**src/rtl/debounce_pkg.sv**
```systemverilog
// debounce_pkg: shared types and constants for the input-conditioning stages.
//   state_t            debouncer FSM state encoding
//   DEF_STABLE_CYCLES  default number of stable samples needed to change level
package debounce_pkg;

   typedef enum logic [1:0] {
      S_LOW,
      S_TO_HIGH,
      S_HIGH,
      S_TO_LOW
   } state_t;

   localparam int DEF_STABLE_CYCLES = 4;

endpackage

```
**src/rtl/sync_2ff.sv**
```systemverilog
// sync_2ff: two-flop synchronizer for an asynchronous single-bit input.
//   clk  system clock
//   rst  synchronous active-high reset, clears both flops
//   d    asynchronous input
//   q    synchronized output, two clocks behind d
module sync_2ff (
   input  logic clk,
   input  logic rst,
   input  logic d,
   output logic q
);

   logic s1;

   always_ff @(posedge clk) begin
      if (rst) begin
         s1 <= 1'b0;
         q  <= 1'b0;
      end else begin
         s1 <= d;
         q  <= s1;
      end
   end

endmodule

```
**src/rtl/debounce_edge.sv**
```systemverilog
// debounce_edge: turns a raw bouncy input into a clean clock-aligned level,
// with one-cycle rise/fall strobes and a wrapping count of qualified presses.
//   clk          system clock
//   rst          synchronous active-high reset
//   din          raw asynchronous input
//   level_out    debounced level
//   rise_pulse   one-cycle strobe on level_out 0->1
//   fall_pulse   one-cycle strobe on level_out 1->0
//   press_count  qualified rising edges since reset, wraps silently
module debounce_edge
   import debounce_pkg::*;
#(
   parameter int STABLE_CYCLES = DEF_STABLE_CYCLES,
   parameter int PRESS_W       = 8
) (
   input  logic               clk,
   input  logic               rst,
   input  logic               din,
   output logic               level_out,
   output logic               rise_pulse,
   output logic               fall_pulse,
   output logic [PRESS_W-1:0] press_count
);

   localparam int CNT_W = $clog2(STABLE_CYCLES);
   localparam logic [CNT_W-1:0] CNT_LAST = CNT_W'(STABLE_CYCLES - 1);
   localparam logic [CNT_W-1:0] CNT_ONE  = CNT_W'(1);

   logic             s2;
   state_t           state;
   logic [CNT_W-1:0] cnt;

   sync_2ff u_sync (
      .clk (clk),
      .rst (rst),
      .d   (din),
      .q   (s2)
   );

   // cnt holds how many consecutive samples of the new value have been seen
   // while qualifying; the sample that moves us into S_TO_* counts as 1.
   always_ff @(posedge clk) begin
      if (rst) begin
         state       <= S_LOW;
         cnt         <= '0;
         level_out   <= 1'b0;
         rise_pulse  <= 1'b0;
         fall_pulse  <= 1'b0;
         press_count <= '0;
      end else begin
         rise_pulse <= 1'b0;
         fall_pulse <= 1'b0;
         case (state)
            S_LOW: begin
               if (s2) begin
                  state <= S_TO_HIGH;
                  cnt   <= CNT_ONE;
               end else begin
                  cnt <= '0;
               end
            end
            S_TO_HIGH: begin
               if (!s2) begin
                  state <= S_LOW;
                  cnt   <= '0;
               end else if (cnt == CNT_LAST) begin
                  state       <= S_HIGH;
                  cnt         <= '0;
                  level_out   <= 1'b1;
                  rise_pulse  <= 1'b1;
                  press_count <= press_count + PRESS_W'(1);
               end else begin
                  cnt <= cnt + CNT_ONE;
               end
            end
            S_HIGH: begin
               if (!s2) begin
                  state <= S_TO_LOW;
                  cnt   <= CNT_ONE;
               end
            end
            S_TO_LOW: begin
               if (s2) begin
                  state <= S_HIGH;
                  cnt   <= '0;
               end else if (cnt == CNT_LAST) begin
                  state      <= S_LOW;
                  cnt        <= '0;
                  level_out  <= 1'b0;
                  fall_pulse <= 1'b1;
               end else begin
                  cnt <= cnt + CNT_ONE;
               end
            end
            default: begin
               state <= S_LOW;
               cnt   <= '0;
            end
         endcase
      end
   end

endmodule
```
**config.mk**
```make
export PLATFORM = asap7
export DESIGN_NAME = debounce_edge
export DESIGN_NICKNAME = d
export VERILOG_FILES = /design/src/rtl/debounce_pkg.sv /design/src/rtl/sync_2ff.sv /design/src/rtl/debounce_edge.sv
export SDC_FILE = /design/constraint.sdc
export NUM_CORES = 1
export LEC_CHECK = 0
export BUFFER_PORTS_ARGS = -buffer_cell BUFx2_ASAP7_75t_R
export CAP_MARGIN = 20
export CORE_UTILIZATION = 59
export CORNER = TC
export DETAILED_ROUTE_END_ITERATION = 7
export PLACE_DENSITY = 0.83
export SETUP_SLACK_MARGIN = 30.0
export SYNTH_ARGS = -nofsm -noshare
export SYNTH_HDL_FRONTEND = slang
export SYNTH_HIERARCHICAL = 1
export SYNTH_MINIMUM_KEEP_SIZE = 0
export SYNTH_SLANG_ARGS = --single-unit
```
**constraint.sdc**
```tcl
# times in ps, capacitances in fF
create_clock -name clk -period 370 [get_ports clk]
set_input_delay 18.5 -clock clk [delete_from_list [all_inputs] [get_ports clk]]
set_output_delay 18.5 -clock clk [all_outputs]
set_load 2 [all_outputs]
```
==> impl_metrics.yaml, run 1 <==
sta:
  clock_skew_ps: 3.26
  relSlewSlack_pct: 75.9
  hold_slack_ps: 5.30
  rsz0062_at_grt: "false"
  hold_viol_final: 0
  fin_crit_ps: 259
  setup_tns_ps: 0
  period_share_pct: 70.1
  setup_viol: 0
  report.final.slew_viol_count: 0
  fmax_mhz: 3850
  worst_pin_slew_ps: 77.0
global_route:
  grt_util_m3_pct: 8.92
  grt_overflow: 0
  grt_max_degree: 13
  grt-busiest-layer: "M2"
  grtUsagem4_pct: 2.65
  grt_pass1_wl_um: 263
  grt_use_total_pct: 5.03
  grtUsagem2_pct: 10.9
  grt_pass1_vias: 678
cts:
  numCtsBuffers: 3
  cts.sinks: 17
  cts_root_buffer: "BUFx2"
  cts_tree: "built"
  clkLatencyLatePin_ps: 44
  htreeDepth: 1
  cts_resized: 0
  clk_path_buf_depth: 2
  cts.clk_slew.worst_paths_ps: 29
floorplan:
  fp.dieW_um: 6.38
  die_h_um: 6.38
  core_region_area_um2: 17.5
  rows: 15
  die_area_um2: 40.7
  ios: 14
  start_util_pct: 64.6
pwr:
  p_sw_share_pct: 21.8
  p_clk_share_pct: 32.1
  power_frac_comb_pct: 3.9
  vdd_drop_max_v: 0.00192
  p_sw_uw: 18.7
  pwr-share-seq_pct: 63.9
  p_int_uw: 66.9
  power.density_mw_per_mm2: 6540
  leakagePower_uw: 0.0124
yosys:
  syn-num-nets: 90
  synth_area_um2: 11.3
  synth_area_per_cell_um2: 0.130
  synthFlopType: "DFFHQNx1"
  yosysSeqAreaShare_pct: 43.9
  synth-seq-cells: 17
  synth-async-reset-ratio_pct: 0
  ys_types: 28
  syn_inst: 87
  ys.warnings.count: 33
worst_hold_path:
  hold_class: "input port to register"
placement:
  gp_congestion: 0.520
  hpwl_um: 119
  port_buffers: 13
  dp.cells: 126
drt:
  routed_wl_um: 157
  drtIter0Drc: 13
  drc: 0
  postRouteAntennaNets: 0
  vias: 719
  firstDrtPassIters: 2
  via_per_inst: 5.45
  routedWlPerCell_um: 1.19
flow_run:
  max_cap_violations: 0
final_layout:
  area_delta_synth_final_pct: 15.7
  nNetsFinal: 106
  final_cells: 132
  num_antenna_cells: 0
  layout-drive-gt1-share_pct: 37.3
status:
  status: "complete, no violations"
setup_path:
  path_cells: "OR3x1 -> OR3x1 -> XNOR2x2 -> AND2x2"
  crit_fanout: 11
  startpoint_type: "register"
  cp_common_cell: "OR3x1"
  cpPeakStageDelay_ps: 69
  crit_type: "register to register"
  slowest_stage: "DFFHQNx1"
  crit_path_end_kind: "register"
  cp.required_ps: 404
  worstPathArrival_ps: 293
[timing repair]
item / 4_1_cts / 5_1_grt
setup buffers: 0 / 0
setup endpoints to repair: 0 / 0
endpoints found under the hold margin: 3 / 0
hold buffers: 2 / 0
[registers in the layout, summed over array words and instances, names as in the netlist]
register	cells
cnt	2
state	2
u_sync/s1	1
level_out	1
press_count	8
fall_pulse	1
rise_pulse	1
u_sync/q	1
[layer usage]
layer / vias to the layer above / routed length (um)
M5: 0 / 6
M1: 304 / -
M4: 10 / 14
M6: 0 / 0
M3: 36 / 71
M2: 369 / 65
M7: - / 0
[cells in the final DEF, fill, tap and decap left out]
cell type / n
INVx2: 1
XNOR2x2: 3
DFFHQNx1: 17
BUFx2: 19
OR2x4: 1
OA21x2: 3
OR2x2: 2
NAND2x1: 3
AND3x1: 6
AND2x4: 1
AND4x1: 1
AND2x2: 3
OAI21x1: 5
OA211x2: 2
NOR2x1: 2
XOR2x2: 1
AND3x2: 1
OR3x1: 6
OR5x1: 1
OR4x2: 1
XNOR2x1: 1
AO21x1: 1
OR4x1: 2
NAND3x1: 1
INVx1: 18
[stage by stage]
stage          power [uW]  cell area (um^2)  util, %  worst slack [ps]
3_5_place_dp         60.1              12.6     72.3               109
5_1_grt              87.8              13.1     74.8               102
4_1_cts              85.7              13.1     74.8               110
2_1_floorplan        59.7              11.3        -               136
6_report             85.5              13.1     74.8               111
3_3_place_gp         60.1              12.6     72.3               112
[final timing paths]
check	startpoint	end	slack, ps	depth (start not counted)
setup reg to reg	cnt[0]	press_count[2]	111	4
hold / removal	din	u_sync/s1	5	3
hold reg to reg	u_sync/s1	u_sync/q	50	1
setup / recovery	cnt[0]	press_count[2]	111	4
[logic make-up (layout without fill, tap and decap cells)]
| kind of cell | Yosys count | count (layout) | synth area share, % |
|---|---|---|---|
| simple gates | 31 | 31 | 26.5 |
| buf+inv | 23 | 38 | 11.7 |
| flops | 17 | 17 | 43.9 |
| compound gates | 11 | 11 | 10.7 |
| xor+xnor | 5 | 5 | 7.23 |
[power groups by stage]
stage | Combinational, uW | Sequential [uW] | Clock [uW]
global route | 3.54 | 54.7 | 29.6
floorplan | 2.64 | 57.0 | 0
detailed placement | 3.03 | 57.1 | 0
finish | 3.37 | 54.7 | 27.5
CTS | 3.38 | 54.7 | 27.6
global placement | 3.01 | 57.0 | 0
[critical path, delay by kind of cell, from the launching register on]
family        cells  cell delay, ps
xor+xnor          1              37
flops             1              69
simple gates      3             142
[cell type report]
| type | instances | area [um^2] |
|---|---|---|
| multi-input cells | 47 | 5.02 |
| flip-flops and latches | 17 | 4.96 |
| fillers | 100 | 4.42 |
| repair buffers | 15 | 1.09 |
| well taps | 30 | 0.875 |
| inverters | 19 | 0.846 |
| clock buffers | 4 | 0.292 |
[Yosys cell counts (2+ instances only)]
cell type | n | share of area, %
INVx1 | 18 | 7.0
DFFHQNx1 | 17 | 44
AND3x1 | 6 | 4.6
OR3x1 | 6 | 4.6
OAI21x1 | 5 | 5.2
AND2x2 | 3 | 2.3
NAND2x1 | 3 | 2.3
OA21x2 | 3 | 2.7
XNOR2x2 | 3 | 4.3
NOR2x1 | 2 | 1.5
OA211x2 | 2 | 2.1
OR2x2 | 2 | 1.5
OR4x1 | 2 | 1.8
Note: power is estimated with default switching activity, not from simulation.
==> inputs of run 2 (changes only) <==
--- a/config.mk
+++ b/config.mk
@@ -7,10 +7,10 @@
 export LEC_CHECK = 0
 export BUFFER_PORTS_ARGS = -buffer_cell BUFx2_ASAP7_75t_R
 export CAP_MARGIN = 20
-export CORE_UTILIZATION = 59
+export CORE_UTILIZATION = 49
 export CORNER = TC
 export DETAILED_ROUTE_END_ITERATION = 7
-export PLACE_DENSITY = 0.83
+export PLACE_DENSITY = 0.74
 export SETUP_SLACK_MARGIN = 30.0
 export SYNTH_ARGS = -nofsm -noshare
 export SYNTH_HDL_FRONTEND = slang
==> constraint.sdc (replaced) <==
# times in ps, capacitances in fF
create_clock -name clk -period 220 [get_ports clk]
set_input_delay 11 -clock clk [delete_from_list [all_inputs] [get_ports clk]]
set_output_delay 11 -clock clk [all_outputs]
set_load 2 [all_outputs]
==> run 2 against run 1 <==
  * Largest power group unchanged
  * Routed wire length is 6.4% higher
  * Worst setup slack worse by 100 ps
  * Largest cell class unchanged
  * Flip-flop and latch count stayed put
  * Clock skew is 0.051 ps lower
==> impl_metrics.yaml, run 2 (synthesis gave the netlist of run 1 again) <==
setup_path:
  cp_num_cells: 5
  crit_type: "register to register"
  path_cells: "OR3x1 -> OR3x1 -> BUFx3 -> OAI21x1 -> AND3x1"
  startpoint_type: "register"
  cp_common_cell: "OR3x1"
  cp.required_ps: 252
  crit_fanout: 4
  crit_path_end_kind: "register"
  slowest_stage: "DFFHQNx1"
  critPathTopFamily: "simple AND/OR/NAND/NOR gates"
  worstPathArrival_ps: 245
  cp_num_buf_inv: 1
  reg2reg_depth: 5
  cpPeakStageDelay_ps: 57
final_layout:
  largest_reg_flops: 8
  nNetsFinal: 121
  regMostFlops: "press_count"
  regArea_um2: 4.96
  reg_top3: "press_count (8), cnt (2), state (2)"
  nFillCells: 122
  final_cells: 151
  final_common_cell: "BUFx2"
  area_delta_synth_final_pct: 29.0
  layout-drive-gt1-share_pct: 46.2
  fin_area_um2: 14.6
  num_antenna_cells: 0
  multi_input_area_um2: 5.13
  mostFrequentLayoutCells: "BUFx2 (22), INVx1 (18), DFFHQNx1 (17)"
global_route:
  grt_max_degree: 13
  grt_overflow: 0
  grt_pass1_vias: 754
  grt_use_total_pct: 5.21
  grt_pass1_wl_um: 292
sta:
  setup_ws_ps: 7.28
  hold_viol_final: 0
  period_share_pct: 96.7
  clock_skew_ps: 3.21
  worst_pin_slew_ps: 82.4
  report.final.slew_viol_count: 0
  fmax_mhz: 4700
  setup_viol: 0
  fin_crit_ps: 213
  relSlewSlack_pct: 74.3
  rsz0062_at_grt: "true"
drt:
  vias: 775
  via_per_inst: 5.13
  postRouteAntennaNets: 0
  routed_wl_um: 167
  drtIter0Drc: 13
  firstDrtPassIters: 2
  drc: 0
  routedWlPerCell_um: 1.11
cts:
  cts.sinks: 17
  cts_tree: "built"
  cts_root_buffer: "BUFx2"
  numCtsBuffers: 3
  clk_path_buf_depth: 2
  htreeDepth: 1
  clkLatencyLatePin_ps: 44
  cts.clk_slew.worst_paths_ps: 28
floorplan:
  fp.dieW_um: 6.80
  start_util_pct: 51.8
  die_h_um: 6.80
  ios: 14
  core_region_area_um2: 21.8
  die_area_um2: 46.3
  rows: 17
worst_hold_path:
  min_path_cells: 3
  hold_class: "input port to register"
flow_run:
  max_cap_violations: 0
placement:
  hpwl_um: 125
  port_buffers: 13
  gp_congestion: 0.486
  placed_cell_area_um2: 13.7
  dp.cells: 140
  dp_worst_setup_slack_ps: 4.80
pwr:
  leakagePower_uw: 0.0152
  power.density_mw_per_mm2: 9970
  vdd_drop_max_v: 0.00384
  total_power_uw: 145
status:
  status: "complete, no violations"
-- run 2: changes by cell type in the layout (fill, tap and decap cells not counted) --
cell,change
OR2x4,-1
NAND2x1,-1
OR2x6,+1
NAND2x2,+1
BUFx3,+12
BUFx2,+3
-- run 2: per-stage QoR --
| stage | TNS, ps | hold slack (ps) | utilization (%) |
|---|---|---|---|
| after floorplan | -13.2 | 6.50 | - |
| after global placement | 0 | 33.1 | 62.8 |
| after detailed placement | 0 | 33.2 | 62.8 |
| after CTS | 0 | 0.206 | 66.8 |
| after global routing | -0.00136 | 1.61 | 66.8 |
| final | 0 | 1.33 | 66.8 |
-- run 2: timing repair --
action | 4_1_cts | 5_1_grt
gates cloned | 0 | 0
pin swaps | 6 | 0
gates resized for setup | 1 | 0
endpoints found under the setup margin | 10 | 10
setup buffers | 2 | 0
hold buffers | 5 | 0
endpoints found under the hold margin | 5 | 0
-- run 2: report_power, final --
part	leakage (uW)	switching (uW)	total [uW]	internal (uW)
registers	0.00374	0.328	91.8	91.4
clock network	0.000273	27.3	45.9	18.5
logic	0.0112	3.96	7.78	3.81
-- run 2: worst paths after layout --
kind             start              to  slack (ps)
min reg2reg  u_sync/s1        u_sync/q          48
min                rst  press_count[0]           1
max reg2reg     cnt[0]  press_count[6]           7
max             cnt[0]  press_count[6]           7
-- run 2: worst reg2reg max path: cells and delay by family (launching register included) --
| family | cells | stage delay, ps |
|---|---|---|
| AO/OA/AOI/OAI | 1 | 12 |
| buffers and inverters | 1 | 26 |
| flip-flops | 1 | 57 |
| AND/OR/NAND/NOR | 3 | 106 |
-- run 2: cell type report --
type | instances | area share [%]
clock buffers | 4 | 2.00
inverters | 19 | 5.80
multi-input cells | 47 | 35.2
flip-flops and latches | 17 | 34.0
well taps | 34 | 6.80
repair buffers | 30 | 16.2
-- run 2: layer usage --
layer / vias to the layer above / routed length (um) / track usage (%) / share of wire, %
M1: 333 / - / - / -
M2: 401 / 67 / 10.9 / 40
M3: 29 / 77 / 9.31 / 46
M4: 12 / 13 / 2.67 / 7.8
M5: 0 / 9 / 2.93 / 5.4
M6: 0 / 0 / 0 / 0
M7: - / 0 / 0 / 0
